<file path="src/rtl/dmem_port_arbiter.sv">
// Shares one DMEM port between the CPU MEM stage (priority) and a loader/debug requester.
// Zero-cycle issue, read data one cycle later; CPU backpressured by cpu_stall, loader by ld_gnt.
module dmem_port_arbiter #(
   parameter int DATA_WIDTH = 32,
   parameter int ADDR_WIDTH = 32,
   parameter int MAX_WAIT   = 4
) (
   input  logic                  clk,
   input  logic                  rst_n,
   input  logic                  cpu_rd,
   input  logic                  cpu_wr,
   input  logic [ADDR_WIDTH-1:0] cpu_addr,
   input  logic [DATA_WIDTH-1:0] cpu_wdata,
   input  logic [3:0]            cpu_byte_en,
   output logic [DATA_WIDTH-1:0] cpu_rdata,
   output logic                  cpu_stall,
   input  logic                  ld_req,
   input  logic                  ld_we,
   input  logic                  ld_lock,
   input  logic [ADDR_WIDTH-1:0] ld_addr,
   input  logic [DATA_WIDTH-1:0] ld_wdata,
   input  logic [3:0]            ld_byte_en,
   output logic                  ld_gnt,
   output logic                  ld_rvalid,
   output logic [DATA_WIDTH-1:0] ld_rdata,
   output logic                  mem_rd,
   output logic                  mem_wr,
   output logic [ADDR_WIDTH-1:0] mem_addr,
   output logic [DATA_WIDTH-1:0] mem_wdata,
   output logic [3:0]            mem_byte_en,
   input  logic [DATA_WIDTH-1:0] mem_rdata
);

   typedef enum logic {
      ST_NORMAL = 1'b0,
      ST_LOCK   = 1'b1
   } state_t;

   localparam logic [3:0] MAX_WAIT_C = 4'(MAX_WAIT);

   state_t     state_q, state_d;
   logic [3:0] wait_cnt_q, wait_cnt_d;
   logic       ld_rvalid_q, ld_rvalid_d;

   logic cpu_req;
   logic ld_grant;
   logic cpu_grant;

   assign cpu_req = cpu_rd | cpu_wr;

   always_ff @(posedge clk or negedge rst_n) begin
      if (!rst_n) begin
         state_q     <= ST_NORMAL;
         wait_cnt_q  <= 4'd0;
         ld_rvalid_q <= 1'b0;
      end else begin
         state_q     <= state_d;
         wait_cnt_q  <= wait_cnt_d;
         ld_rvalid_q <= ld_rvalid_d;
      end
   end

   always_comb begin
      state_d     = state_q;
      wait_cnt_d  = 4'd0;
      ld_rvalid_d = ld_grant & ~ld_we;
      case (state_q)
         ST_NORMAL: begin
            if (ld_grant && ld_lock) begin
               state_d = ST_LOCK;
            end
            // A denied loader request implies the CPU won this cycle.
            if (ld_req && !ld_grant) begin
               wait_cnt_d = (wait_cnt_q >= MAX_WAIT_C) ? MAX_WAIT_C : wait_cnt_q + 4'd1;
            end
         end
         ST_LOCK: begin
            if (!ld_lock) begin
               state_d = ST_NORMAL;
            end
         end
         default: state_d = ST_NORMAL;
      endcase
   end

   always_comb begin
      ld_grant  = 1'b0;
      cpu_grant = 1'b0;
      case (state_q)
         ST_NORMAL: begin
            ld_grant  = ld_req & (~cpu_req | (wait_cnt_q == MAX_WAIT_C));
            cpu_grant = cpu_req & ~ld_grant;
         end
         ST_LOCK: begin
            ld_grant  = ld_req;
            cpu_grant = 1'b0;
         end
         default: begin
            ld_grant  = 1'b0;
            cpu_grant = 1'b0;
         end
      endcase

      // Address/data follow the CPU unless the loader owns the port.
      mem_addr    = ld_grant ? ld_addr    : cpu_addr;
      mem_wdata   = ld_grant ? ld_wdata   : cpu_wdata;
      mem_byte_en = ld_grant ? ld_byte_en : cpu_byte_en;

      mem_wr    = rst_n & (ld_grant ? ld_we  : (cpu_grant & cpu_wr));
      mem_rd    = rst_n & (ld_grant ? ~ld_we : (cpu_grant & cpu_rd & ~cpu_wr));
      ld_gnt    = rst_n & ld_grant;
      cpu_stall = rst_n & cpu_req & ~cpu_grant;
   end

   assign ld_rvalid = ld_rvalid_q;
   assign cpu_rdata = mem_rdata;
   assign ld_rdata  = mem_rdata;

endmodule

</file>
<file path="config.mk">
export PLATFORM = ihp-sg13g2
export DESIGN_NAME = dmem_port_arbiter
export DESIGN_NICKNAME = d
export VERILOG_FILES = /design/src/rtl/dmem_port_arbiter.sv
export SDC_FILE = /design/constraint.sdc
export NUM_CORES = 1
export LEC_CHECK = 0
export BUFFER_PORTS_ARGS = -buffer_cell sg13g2_buf_4
export CORE_MARGIN = 20
export CORE_UTILIZATION = 28
export DETAILED_ROUTE_END_ITERATION = 10
export PLACE_DENSITY = 0.83
export SKIP_CTS_REPAIR_TIMING = 1
export SYNTH_ARGS = -nofsm -noshare
export SYNTH_HDL_FRONTEND = slang
export SYNTH_SLANG_ARGS = --single-unit
</file>
<file path="constraint.sdc">
create_clock -name clk -period 1.3 [get_ports clk]
set_input_delay 0.065 -clock clk [delete_from_list [all_inputs] [get_ports clk]]
set_output_delay 0.065 -clock clk [all_outputs]
set_load 0.02 [all_outputs]
</file>
<file path="ihp-sg13g2_excerpts/config.mk">
# From ihp-sg13g2/config.mk (excerpt)
# The design's config.mk overrides what is set with ?=.
export DONT_USE_CELLS += \
sg13g2_lgcp_1 \
sg13g2_sighold \
sg13g2_slgcp_1 \
sg13g2_dfrbp_2
export IO_PLACER_V ?= Metal2
export IO_PLACER_H ?= Metal3
export MIN_ROUTING_LAYER    ?= Metal2
export MAX_ROUTING_LAYER    ?= Metal5
</file>
<file path="ihp-sg13g2_excerpts/tech.lef">
# From ihp-sg13g2/lef/sg13g2_tech.lef (excerpt)
LAYER Metal1
  TYPE ROUTING ;
  DIRECTION HORIZONTAL ;
  PITCH 0.42 ;
  WIDTH 0.16 ;
END Metal1
LAYER Metal2
  TYPE ROUTING ;
  DIRECTION VERTICAL ;
  PITCH 0.48 ;
  WIDTH 0.20 ;
END Metal2
LAYER Metal3
  TYPE ROUTING ;
  DIRECTION HORIZONTAL ;
  PITCH 0.42 ;
  WIDTH 0.20 ;
END Metal3
LAYER Metal4
  TYPE ROUTING ;
  DIRECTION VERTICAL ;
  PITCH 0.48 ;
  WIDTH 0.20 ;
END Metal4
LAYER Metal5
  TYPE ROUTING ;
  DIRECTION HORIZONTAL ;
  PITCH 0.42 ;
  WIDTH 0.20 ;
END Metal5
# From ihp-sg13g2/lef/sg13g2_stdcell.lef (excerpt)
SITE CoreSite
  CLASS CORE ;
  SIZE 0.48 BY 3.78 ;
END CoreSite
</file>
<file path="ihp-sg13g2_excerpts/setRC.tcl">
# From ihp-sg13g2/setRC.tcl (excerpt)
# Resistance in kohm and capacitance in pF, per um of wire. Final timing uses extracted values instead.
set_layer_rc -layer Metal2 -resistance 2.53519E-03 -capacitance 1.69121E-04
set_layer_rc -layer Metal3 -resistance 1.54329E-03 -capacitance 1.82832E-04
set_layer_rc -layer Metal4 -resistance 6.31424E-04 -capacitance 1.66454E-04
set_layer_rc -layer Metal5 -resistance 6.84051E-04 -capacitance 8.57431E-05
set_wire_rc -signal -resistance 2.07259E-03 -capacitance 1.73072E-04
set_wire_rc -clock -resistance 2.48603E-03 -capacitance 1.44812E-04
</file>
<file path="ihp-sg13g2_excerpts/cells.lib">
/* Parts of the Liberty data used for synthesis and timing (excerpt, values as in the source). It
   holds, for a selection of cell families, the type with the most instances after synthesis (run
   1). Some cells of the worst setup path after synthesis (run 1) are included. Some of that path's
   arcs have their delay table, in full. Everything else is left out. */
/* ihp-sg13g2/lib/sg13g2_stdcell_typ_1p20V_25C.lib */
library (sg13g2_stdcell_typ_1p20V_25C) {
  delay_model : table_lookup;
  capacitive_load_unit (1,pf);
  leakage_power_unit : "1pW";
  time_unit : "1ns";
  voltage_unit : "1V";
  input_threshold_pct_fall : 50;
  input_threshold_pct_rise : 50;
  nom_temperature : 25;
  nom_voltage : 1.2;
  output_threshold_pct_fall : 50;
  output_threshold_pct_rise : 50;
  slew_lower_threshold_pct_fall : 20;
  slew_lower_threshold_pct_rise : 20;
  slew_upper_threshold_pct_fall : 80;
  slew_upper_threshold_pct_rise : 80;
  operating_conditions (sg13g2_stdcell_typ_1p20V_25C) {
    process : 1;
    temperature : 25;
    voltage : 1.2;
  }
  lu_table_template (TIMING_DELAY_7x7ds1) {
    variable_1 : input_net_transition;
    variable_2 : total_output_net_capacitance;
  }
  cell (sg13g2_buf_1) {
    area : 7.2576;
    cell_leakage_power : 110.317;
    pin (X) {
      direction : "output";
      function : "A";
    }
    pin (A) {
      direction : "input";
      capacitance : 0.00226339;
    }
  }
  cell (sg13g2_buf_16) {
    area : 45.36;
    pin (X) {
      direction : "output";
      function : "A";
      timing () {
        related_pin : "A";
        timing_sense : positive_unate;
        timing_type : combinational;
        cell_rise (TIMING_DELAY_7x7ds1) {
          index_1 ("0.0186, 0.0966, 0.174, 0.3294, 0.6408, 1.263, 2.5074");
          index_2 ("0.001, 0.3744, 0.624, 1.0368, 1.728, 2.88, 4.8");
          values ( \
            "0.0559696, 0.129942, 0.174003, 0.246122, 0.366899, 0.567565, 0.901839", \
            "0.09361, 0.168776, 0.212744, 0.284899, 0.405533, 0.606663, 0.940961", \
            "0.118026, 0.195208, 0.238981, 0.311206, 0.431669, 0.632459, 0.966917", \
            "0.153532, 0.234971, 0.278392, 0.350112, 0.470125, 0.670778, 1.00496", \
            "0.20233, 0.294003, 0.336776, 0.408536, 0.527923, 0.72739, 1.06152", \
            "0.267844, 0.375442, 0.419163, 0.490642, 0.60992, 0.808407, 1.14129", \
            "0.357741, 0.487835, 0.534002, 0.609052, 0.728364, 0.926306, 1.25873" \
          );
        }
      }
    }
    pin (A) {
      direction : "input";
      capacitance : 0.0170499;
    }
  }
  cell (sg13g2_dfrbpq_1) {
    area : 48.9888;
    cell_leakage_power : 510.516;
    pin (Q) {
      direction : "output";
      function : "IQ";
      timing () {
        related_pin : "CLK";
        timing_sense : non_unate;
        timing_type : rising_edge;
        cell_rise (TIMING_DELAY_7x7ds1) {
          index_1 ("0.0186, 0.0966, 0.174, 0.3294, 0.6408, 1.263, 2.5074");
          index_2 ("0.001, 0.0234, 0.039, 0.0648, 0.108, 0.18, 0.3");
          values ( \
            "0.156312, 0.221556, 0.264872, 0.336742, 0.456284, 0.655461, 0.98727", \
            "0.193883, 0.259702, 0.303134, 0.374646, 0.494267, 0.693571, 1.02603", \
            "0.219552, 0.28525, 0.328671, 0.400172, 0.519756, 0.718981, 1.05283", \
            "0.258003, 0.323679, 0.367198, 0.438686, 0.558207, 0.75734, 1.0894", \
            "0.313349, 0.378983, 0.422406, 0.494019, 0.613563, 0.812697, 1.14462", \
            "0.389671, 0.455303, 0.498808, 0.570266, 0.689911, 0.889149, 1.22102", \
            "0.492522, 0.55849, 0.601935, 0.673454, 0.793027, 0.992345, 1.32417" \
          );
        }
      }
    }
    pin (CLK) {
      direction : "input";
      capacitance : 0.00276968;
    }
    pin (D) {
      direction : "input";
      capacitance : 0.00141962;
    }
    pin (RESET_B) {
      direction : "input";
      capacitance : 0.00508666;
    }
    ff (IQ,IQN) {
      clear : "RESET_B'";
      clocked_on : "CLK";
      next_state : "D";
    }
  }
  cell (sg13g2_inv_1) {
    area : 5.4432;
    cell_leakage_power : 63.0032;
    pin (Y) {
      direction : "output";
      function : "!(A)";
    }
    pin (A) {
      direction : "input";
      capacitance : 0.00286745;
    }
  }
  cell (sg13g2_mux2_1) {
    area : 18.144;
    cell_leakage_power : 246.339;
    pin (X) {
      direction : "output";
      function : "(!S*A0)+(S*A1)";
    }
    pin (A0) {
      direction : "input";
      capacitance : 0.00278055;
    }
    pin (A1) {
      direction : "input";
      capacitance : 0.00288461;
    }
    pin (S) {
      direction : "input";
      capacitance : 0.00505031;
    }
  }
}
</file>
### Word-level counts from Yosys, hierarchy flattened

Index checks and enable logic that the tools add are counted.

| operators by class | value |
|---|---|
| add/subtract/negate cells | 1 |
| $lt $le $gt $ge | 1 |
| equal/unequal tests | 1 |
| muxes and demuxes | 13 |
| bitwise gates (word level) | 19 |
| reductions and logical operators | 3 |

Operators by type and width:

| cell | count |
|---|---|
| 32-bit 2-to-1 mux | 2 |
| 4-bit 2-to-1 mux | 4 |
| 1-bit bitwise AND | 11 |
| 1-bit NOT | 6 |
| 1-bit case mux with 2 select lines | 3 |
| 4-bit by 1-bit adder with 4-bit output (second input constant) | 1 |
| 4-bit by 3-bit == test with 1-bit output (second input constant) | 1 |
| 4-bit by 3-bit >= comparator with 1-bit output (second input constant) | 1 |
| 1-bit 2-to-1 mux | 4 |
| 1-bit logical AND | 2 |
| 1-bit bitwise OR | 2 |
| 1-bit logical NOT | 1 |

| storage, ports and cells | value |
|---|---|
| flip-flop bits (word level) | 6 |
| input bits | 175 |
| output and inout port bits | 137 |
| logic and storage cells | 41 |

### Logic depth before layout (Yosys ltp)

Gate-level depths: netlist (run 1).

| logic depth | value |
|---|---|
| depth in word-level cells | 11 |
| mapped depth | 8 |
| gate-level depth less buffers | 4 |

### Worst setup path before layout (run 1)

Ideal clock, no wire load.

| timing | value |
|---|---|
| path type | reg2out |
| start point | register wait_cnt_q[0] |
| end point | output mem_wdata[22] |
| arrival | 1.034 ns |
| required time | 1.235 ns |
| path slack | 0.201 ns |
| cell stages (with the launch flop) | 9 |
| buffers on the path | 4 |
| cell sequence | dfrbpq_1 > nor2_2 > a221oi_1 > buf_2 > nand2b_1 > buf_8 > buf_16 > buf_16 > mux2_1 |

| between the ends | value |
|---|---|
| cells in the longest elaborated chain, start to end | 5 |

Ends and longest elaborated chain:

| item | line | text |
|---|---|---|
| from (decl) | 42 | `logic [3:0] wait_cnt_q, wait_cnt_d;` |
| from (signal assigned) | 58 | `wait_cnt_q <= wait_cnt_d;` |
| 4-bit by 3-bit == test with 1-bit output | 91 | `ld_grant = ld_req & (~cpu_req \| (wait_cnt_q == MAX_WAIT_C));` |
| 1-bit bitwise OR | 91 |  |
| 1-bit bitwise AND | 91 |  |
| 1-bit case mux with 2 select lines | 89 | `case (state_q)` |
| 32-bit 2-to-1 mux | 106 | `mem_wdata = ld_grant ? ld_wdata : cpu_wdata;` |
| to (decl) | 29 | `output logic [DATA_WIDTH-1:0] mem_wdata,` |

No other way between the ends.

### Worst setup path in the final report (run 1)

| timing | value |
|---|---|
| start point | register wait_cnt_q[0] |
| end point | output mem_addr[3] |

| between the ends | value |
|---|---|
| cells in the longest elaborated chain, start to end | 5 |

Ends and longest elaborated chain:

| item | line | text |
|---|---|---|
| 4-bit by 3-bit == test with 1-bit output | 91 |  |
| 1-bit bitwise OR | 91 |  |
| 1-bit bitwise AND | 91 |  |
| 1-bit case mux with 2 select lines | 89 |  |
| 32-bit 2-to-1 mux | 105 | `mem_addr = ld_grant ? ld_addr : cpu_addr;` |
| to (decl) | 28 | `output logic [ADDR_WIDTH-1:0] mem_addr,` |

No other way between the ends.

### The excerpt's cells in the synthesized netlist (run 1)

Instances and area:

| cell type | count | area of all instances (um^2) |
|---|---|---|
| mux2_1 | 68 | 1233.8 |
| buf_1 | 64 | 464.5 |
| dfrbpq_1 | 5 | 244.9 |
| inv_1 | 5 | 27.2 |
| buf_16 | 2 | 90.7 |
| other types (13) | 29 | 359.3 |
| total | 173 | 2420.4 |

### Cell delays on the worst setup path before layout (run 1)

Ideal clock, no wire load.

| launch | value |
|---|---|
| path type | reg2out |
| clock arrival at the launching flip-flop | 0.0000 ns |

Arc by arc:

| cell type | pins | transitions | slew at the input (ns) | fanout | load (pF) | cell delay (ns) |
|---|---|---|---|---|---|---|
| dfrbpq_1 | CLK -> Q | rise -> rise | 0.0000 | 4 | 0.0174 | 0.1950 |
| nor2_2 | A -> Y | rise -> fall | 0.0801 | 1 | 0.0030 | 0.0470 |
| a221oi_1 | B2 -> Y | fall -> rise | 0.0277 | 1 | 0.0027 | 0.1256 |
| buf_2 | A -> X | rise -> rise | 0.1035 | 8 | 0.0228 | 0.1296 |
| nand2b_1 | A_N -> Y | rise -> rise | 0.0597 | 1 | 0.0087 | 0.0923 |
| buf_8 | A -> X | rise -> rise | 0.0487 | 6 | 0.0609 | 0.0940 |
| buf_16 | A -> X | rise -> rise | 0.0444 | 10 | 0.0632 | 0.0808 |
| buf_16 | A -> X | rise -> rise | 0.0306 | 10 | 0.0489 | 0.0713 |
| mux2_1 | S -> X | rise -> fall | 0.0266 | 1 | 0.0200 | 0.1981 |

| at the end point | value |
|---|---|
| arrival | 1.0338 ns |
| required time | 1.2350 ns |
| path slack | 0.2012 ns |

==> flow_summary.toml, run 1 <==
[clocking]
clock_tree.root_cell = "buf_4"
numCtsBuffers = 3
cts_tree = "done"
clock_path_buffers = 2
clock_latency_ns = 0.16
cts_sinks = 5
htree_levels = 1
clk_pin_slew_ns = 0.03

[floorplanning]
row_count = 23
start_util = 0.3005
taps = 0
die_w_um = 133.0
core_um2 = 8054
fp.dieArea_um2 = 17680
dieHeight_um = 133.0
ioPinCount = 312

[critical_path]
cp.arrival_ns = 1.20
start_kind = "flip-flop"
crit_type = "reg2out"
cp.required_ns = 1.24
worst-path-max-fanout = 8
cp-end-kind = "output pin"

[cells_and_area]
diodes = 0
syn2layout_area_growth_pct = 114.5
final_area_um2 = 5193
drive_above_1_share = 0.7009
final_nets = 517
regArea_um2 = 250.4
fillers = 406
multi_input_area_um2 = 1441

[drt]
first_pass_iters = 4
wirelength_um = 12200
drtIter0Drc = 56
wl_per_cell_um = 35.79
num_vias = 1590
drc = 0
drtAntennaViolNets = 0
via_per_inst = 4.663

[yosys]
synth_nets = 348
yosysUniqueCellTypes = 18
yosysSeqAreaShare = 0.1012
syn_avg_cell_area_um2 = 13.99
synth-seq-cells = 5
synth_area_um2 = 2420
ys_warn_count = 1
synth_cells = 173

[sta]
rsz0062_at_grt = "true"
fin_crit_ns = 1.261
slew_headroom = 0.9360
max_freq_ghz = 0.7929
setup_violations = 0
report.final.hold_viol_count = 0
fin_worst_skew_ns = 0.001391
drv_fanout = 0
fin_crit_sh = 0.9701
worstMarginPinSlew_ns = 0.1605
maxSlewViolCount = 0

[global_routing]
grt-ovfl-total = 0
grt_max_degree = 9
antenna_found_initial = 0
grt_pass1_vias = 1761
grt_pass1_wl_um = 16320
grtUsageTotal = 0.08930

[pwr]
cellLeakagePower_uw = 0.2454
power_density_nw_per_um2 = 224.8
finalPower_uw = 1167
vdd_ir_drop_max_v = 0.003482

[placement]
placed_area_um2 = 4997
hpwl_um = 11480
port_buffers = 215
gp_congestion = 0.6580

[outcome]
status = "finished, final reports clean"

[worst_hold_path]
hp-class = "in2reg"

[job]
maxCapViolCount = 0
[cells in the final DEF, fill, tap and decap left out]
cell,synthesis,layout
buf_4,0,221
mux2_1,68,68
buf_2,1,7
buf_1,64,7
inv_1,5,6
nor3_1,4,4
nor2_1,4,4
buf_8,6,4
o21ai_1,3,3
a21oi_1,3,3
dfrbpq_2,0,3
nand3b_1,2,2
dfrbpq_1,5,2
inv_2,1,1
nor2_2,1,1
a221oi_1,1,1
nand2b_2,0,1
nand2_1,1,1
xnor2_1,1,1
buf_16,2,1
[report_power, final]
group | internal [µW] | total [µW] | switching [µW]
sequential | 221 | 225 | 3.90
clock | 86.3 | 131 | 45.0
combinational | 520 | 811 | 291
[final cells by class]
class | count | share of cell area
clock buffer | 3 | 0.008386
clock inverter | 1 | 0.001048
inverter | 6 | 0.006639
multi-input combinational | 89 | 0.2774
sequential | 5 | 0.04822
timing repair buffer | 237 | 0.6583
[metal layers]
metal / GRT usage / wire length (µm) / up-vias
Metal1: - / - / 865
Metal2: 0.1795 / 5297 / 720
Metal3: 0.1766 / 6893 / 5
Metal4: 0 / 12 / 0
Metal5: 0 / 0 / -
[cell usage after synthesis]
| library cell | number | area, µm² |
|---|---|---|
| inv_2 | 1 | 7.258 |
| nand2_1 | 1 | 7.258 |
| nor2_1 | 4 | 29.03 |
| a221oi_1 | 1 | 14.52 |
| o21ai_1 | 3 | 27.22 |
| nor3_1 | 4 | 36.29 |
| mux2_1 | 68 | 1234 |
| nor2_2 | 1 | 10.89 |
| dfrbpq_1 | 5 | 244.9 |
| inv_1 | 5 | 27.22 |
| buf_8 | 6 | 141.5 |
| xnor2_1 | 1 | 14.52 |
| nand2b_1 | 1 | 9.072 |
| buf_16 | 2 | 90.72 |
| nand3b_1 | 2 | 25.40 |
| buf_2 | 1 | 9.072 |
| buf_1 | 64 | 464.5 |
| a21oi_1 | 3 | 27.22 |
[worst max-delay path, stage by stage (launching register included)]
cell      delay, ns
dfrbpq_2       0.20
nor2_2         0.04
a221oi_1       0.15
nand2b_2       0.16
buf_8          0.10
buf_16         0.08
buf_8          0.08
mux2_1         0.16
buf_4          0.09
[kinds of logic (layout without fill, tap and decap cells)]
group,Yosys count,after routing,synth area share
AOI/OAI and AO/OA,7,7,0.02849
xor gates and xnor gates,1,1,0.005997
buffers and inverters,79,247,0.3058
DFF,5,5,0.1012
muxes,68,68,0.5097
and+or+nand+nor,13,13,0.04873
[path summary, 6_finish.rpt]
check	to	depth (start not counted)	slack (ns)	startpoint
max	mem_addr[3]	8	0.04	wait_cnt_q[0]
min	state_q	3	0.06	ld_lock
max reg2reg	wait_cnt_q[1]	6	0.29	wait_cnt_q[0]
min reg2reg	wait_cnt_q[1]	1	0.28	wait_cnt_q[2]
max in group asynchronous	ld_rvalid	1	1.17	rst_n
min in group asynchronous	wait_cnt_q[1]	1	0.11	rst_n
[sequential cells by signal, summed over array words and instances, names as in the netlist]
register	count
wait_cnt_q	3
ld_rvalid	1
state_q	1
[per-stage QoR]
stage          utilization  setup TNS, ns  cells  hold WS [ns]  setup WS [ns]
2_1_floorplan            -              0    173        0.1526         0.2012
3_3_place_gp        0.6204              0    332        0.1301        0.07526
3_5_place_dp        0.6204              0    332        0.1301        0.03383
4_1_cts             0.6265         -4.451    336       0.05622        -0.1503
5_1_grt             0.6447        -0.1756    341       0.05823       -0.01421
6_report            0.6447              0    341       0.05517        0.03883
(Power assumes the default switching activity.)
==> run 2: changes to the inputs <==
GPL_TIMING_DRIVEN = 0   (was unset)
==> run 2 against run 1 <==
The flow now finishes with violations (negative setup slack). Worst hold slack got worse by 0.0018 ns. Combinational power is 39% higher. Sequential share of layout area fell by 1.2 points. Register-to-register slack better by 0.12 ns. Fmax is 9.6% lower. Global-route usage is 2.6 points higher. First-iteration DRC count grew 120%. Largest cell class unchanged. Final area grew 35%. Via count is 33% higher. Die area did not move. Power increased by 27%. Clock-buffer cell count did not move.
==> flow_summary.toml, run 2 (synthesis results as in run 1) <==
[outcome]
status = "finished with violations"
violations = "negative setup slack"

[drt]
drc = 0
wl_per_cell_um = 35.54
drtIter0Drc = 123
first_pass_iters = 4
drtAntennaViolNets = 0
num_vias = 2117
wirelength_um = 16920
via_per_inst = 4.447

[sta]
report.final.hold_viol_count = 0
rsz0062_at_grt = "true"
worst_slack_ns = -0.09510
fin_crit_sh = 1.073
slew_headroom = 0.9362
fin_crit_ns = 1.395
max_freq_ghz = 0.7168
worstMarginPinSlew_ns = 0.1599
fin_worst_skew_ns = 0.003175
setup_violations = 48
fin_tns_setup_ns = -2.590
drv_fanout = 0
maxSlewViolCount = 0

[clocking]
cts_sinks = 5
clk_pin_slew_ns = 0.03
clock_path_buffers = 2
cts_tree = "done"
clock_tree.root_cell = "buf_4"
clock_latency_ns = 0.16
htree_levels = 1
numCtsBuffers = 3

[cells_and_area]
fillers = 294
multi_input_area_um2 = 1439
final_area_um2 = 7007
final_common_cell = "buf_4"
regArea_um2 = 250.4
final_cell_mix = "277 x buf_4, 73 x buf_1, 68 x mux2_1"
regMostFlops = "wait_cnt_q"
final_nets = 652
diodes = 0
syn2layout_area_growth_pct = 189.5
drive_above_1_share = 0.6471
largest_reg_flops = 3

[critical_path]
crit_type = "reg2out"
cp.arrival_ns = 1.33
timing.rr.start = "wait_cnt_q[1]"
worst-path-max-fanout = 8
r2r_cells = 6
endpoint = "mem_wdata[30]"
r2r_slack_ns = 0.41
r2r_end = "wait_cnt_q[0]"
cp.required_ns = 1.24
start_kind = "flip-flop"
crit_path_start = "wait_cnt_q[1]"
cp-end-kind = "output pin"

[global_routing]
grt_pass1_wl_um = 20790
grt_max_degree = 9
grtUsageTotal = 0.1156
grt_pass1_vias = 2176
grt-ovfl-total = 0
antenna_found_initial = 0

[pwr]
cellLeakagePower_uw = 0.1695
power_density_nw_per_um2 = 212.1
vdd_ir_drop_max_v = 0.001278
finalPower_uw = 1486

[floorplanning]
die_w_um = 133.0
core_um2 = 8054
start_util = 0.3005
fp.dieArea_um2 = 17680
taps = 0
dieHeight_um = 133.0
row_count = 23
ioPinCount = 312

[placement]
hpwl_um = 15300
gp_congestion = 0.6826
pre_cts_ws_ns = -0.4928
placed_area_um2 = 6521
port_buffers = 279

[job]
maxCapViolCount = 0

[worst_hold_path]
hold_depth = 3
hp-class = "in2reg"
==> run 2: cell count changes in the layout (fill, tap and decap cells not counted), sizes merged <==
cell	change
buf	+135
==> run 2: metrics by stage <==
| stage | hold slack, ns | std cells | utilization |
|---|---|---|---|
| floorplan | 0.1526 | 173 | - |
| global placement | 0.2204 | 452 | 0.8033 |
| detailed placement | 0.2181 | 459 | 0.8096 |
| CTS | 0.04972 | 463 | 0.8157 |
| global route | 0.05325 | 476 | 0.8700 |
| finish | 0.05340 | 476 | 0.8700 |
==> run 2: worst min-delay path by stage <==
stage | from | endpoint | slack [ns]
2_1_floorplan | ld_lock | state_q | 0.15
3_3_place_gp | ld_lock | state_q | 0.22
3_5_place_dp | ld_lock | state_q | 0.22
4_1_cts | ld_lock | state_q | 0.05
5_1_grt | ld_lock | state_q | 0.05
6_report | ld_lock | state_q | 0.05
==> run 2: metal layers <==
metal	up-vias	routed length, µm	track usage
Metal4	0	138	0
Metal3	23	7717	0.1957
Metal1	1137	-	-
Metal5	-	0	0
Metal2	957	9063	0.2762
==> run 2: area by class of cell <==
cell class                      instances  area share
Clock buffer                            3    0.006214
Multi-Input combinational cell         89      0.2053
Sequential cell                         5     0.03573
Buffer                                 73      0.1069
Inverter                                6    0.004920
Timing Repair Buffer                  299      0.6401
Clock inverter                          1   0.0007768
==> run 2: report_power, final <==
group	internal [µW]	total, µW	switching (µW)
logic	708	1130	422
clock network	86.3	131	44.4
registers	221	225	4.28
total	1020	1490	471
==> run 2: critical path, stage by stage, from the launching register on <==
cell      delay, ns
dfrbpq_2       0.20
nor2_2         0.03
a221oi_1       0.12
buf_2          0.12
nand2b_1       0.09
buf_8          0.09
buf_16         0.07
buf_16         0.06
buf_16         0.06
buf_16         0.07
mux2_1         0.18
buf_8          0.09
==> run 3: changes to the inputs <==
CELL_PAD_IN_SITES_DETAIL_PLACEMENT = 1   (was unset)
CELL_PAD_IN_SITES_GLOBAL_PLACEMENT = 1   (was unset)
CORE_UTILIZATION = 16   (was 28)
PLACE_DENSITY = unset   (was 0.83)
PLACE_DENSITY_LB_ADDON = 0.1   (was unset)
==> run 3 against run 2 <==
The run still ends with negative setup slack unresolved. Critical endpoint is now mem_wdata[24]. Die area increased by 50%. Highest routed layer unchanged. Clock power about the same. Power fell by 2.6%.
==> flow_summary.toml, run 3 (synthesis results as in run 1) <==
[critical_path]
cp.required_ns = 1.24
crit_type = "reg2out"
start_kind = "flip-flop"
cp.arrival_ns = 1.32
cp-end-kind = "output pin"
worst-path-max-fanout = 6

[sta]
drv_fanout = 0
fin_crit_ns = 1.386
maxSlewViolCount = 0
fin_crit_sh = 1.066
setup_violations = 55
worstMarginPinSlew_ns = 0.1544
max_freq_ghz = 0.7217
rsz0062_at_grt = "true"
report.final.hold_viol_count = 0
holdWs_ns = 0.05458
fin_worst_skew_ns = 0.001661
slew_headroom = 0.9384
worst_slack_ns = -0.08557

[floorplanning]
ioPinCount = 312
start_util = 0.1688
dieHeight_um = 163.0
core_um2 = 14340
die_w_um = 163.0
row_count = 31
taps = 0
fp.dieArea_um2 = 26570

[drt]
wirelength_um = 17140
num_vias = 2080
drc = 0
via_per_inst = 4.361
drtAntennaViolNets = 0
first_pass_iters = 3
wl_per_cell_um = 35.94
drtIter0Drc = 67

[cells_and_area]
largest_reg_flops = 3
syn2layout_area_growth_pct = 183.4
final_cell_mix = "281 x buf_4, 76 x buf_1, 68 x mux2_1"
final_nets = 653
fin_util = 0.4783
diodes = 0
drive_above_1_share = 0.6373
final_common_cell = "buf_4"
regMostFlops = "wait_cnt_q"

[clocking]
cts_tree = "done"
numCtsBuffers = 3
htree_levels = 1
clock_path_buffers = 2
cts_sinks = 5
clock_latency_ns = 0.16
clk_pin_slew_ns = 0.03
clock_tree.root_cell = "buf_4"

[global_routing]
grtUsageTotal = 0.08042
antenna_found_initial = 0
grt-ovfl-total = 0
grt_pass1_wl_um = 22260
grt_pass1_vias = 2206
grt_max_degree = 9

[outcome]
status = "finished with violations"
violations = "negative setup slack"

[pwr]
power_density_nw_per_um2 = 211.0
vdd_ir_drop_max_v = 0.005017
cellLeakagePower_uw = 0.5058

[placement]
hpwl_um = 16260
port_buffers = 279
gp_congestion = 0.6402

[job]
maxCapViolCount = 0

[worst_hold_path]
hp-class = "in2reg"
[run 3: area by class of cell]
cell class / instances / area (µm²)
clock buffer: 3 / 43.55
multi-input combinational: 89 / 1435
timing repair buffer: 300 / 4387
clock inverter: 1 / 5.443
fill: 1038 / 7483
sequential: 5 / 248.6
buffer: 73 / 705.8
inverter: 6 / 34.47
[run 3: through the flow]
stage / TNS [ns] / std cells / cell area, µm² / total power, µW / setup slack, ns
after floorplan: 0 / 173 / 2420 / 651.3 / 0.2012
after global placement: 0 / 452 / 6470 / 1262 / 0.09692
after detailed placement: -9.512 / 459 / 6521 / 1277 / -0.4855
after CTS: -19.86 / 463 / 6570 / 1410 / -0.6645
after global routing: -8.396 / 477 / 6860 / 1516 / -0.1680
final: -3.164 / 477 / 6860 / 1448 / -0.08557
[run 3: critical path, stage by stage, from the launching register on]
cell and delay [ns]:
dfrbpq_2 0.20, nor2_2 0.03, a221oi_1 0.12, buf_2 0.12
nand2b_1 0.09, buf_8 0.09, buf_16 0.07, buf_16 0.06
buf_16 0.06, buf_1 0.07, mux2_1 0.16, buf_4 0.09
[run 3: power breakdown]
| group | switching [µW] | total, µW | internal [µW] |
|---|---|---|---|
| sequential | 4.15 | 225 | 221 |
| clock | 42.6 | 129 | 86.3 |
| combinational | 412 | 1090 | 682 |
| total | 458 | 1450 | 989 |
[run 3: per-layer routing]
layer   GRT usage  vias to the layer above  wire length [µm]
Metal3     0.1165                        4              6901
Metal5          0                        -                 0
Metal4          0                        0                 8
Metal2     0.2173                      936             10230
Metal1          -                     1140                 -
[run 3: final timing paths]
check                               from             to  slack [ns]  depth (start not counted)
setup reg to reg           wait_cnt_q[0]  wait_cnt_q[1]        0.42                          6
hold / removal                   ld_lock        state_q        0.05                          3
hold reg to reg            wait_cnt_q[0]  wait_cnt_q[0]        0.28                          1
setup / recovery           wait_cnt_q[0]  mem_wdata[24]       -0.09                         11
max in group asynchronous          rst_n  wait_cnt_q[2]        1.17                          1
min in group asynchronous          rst_n      ld_rvalid        0.11                          1
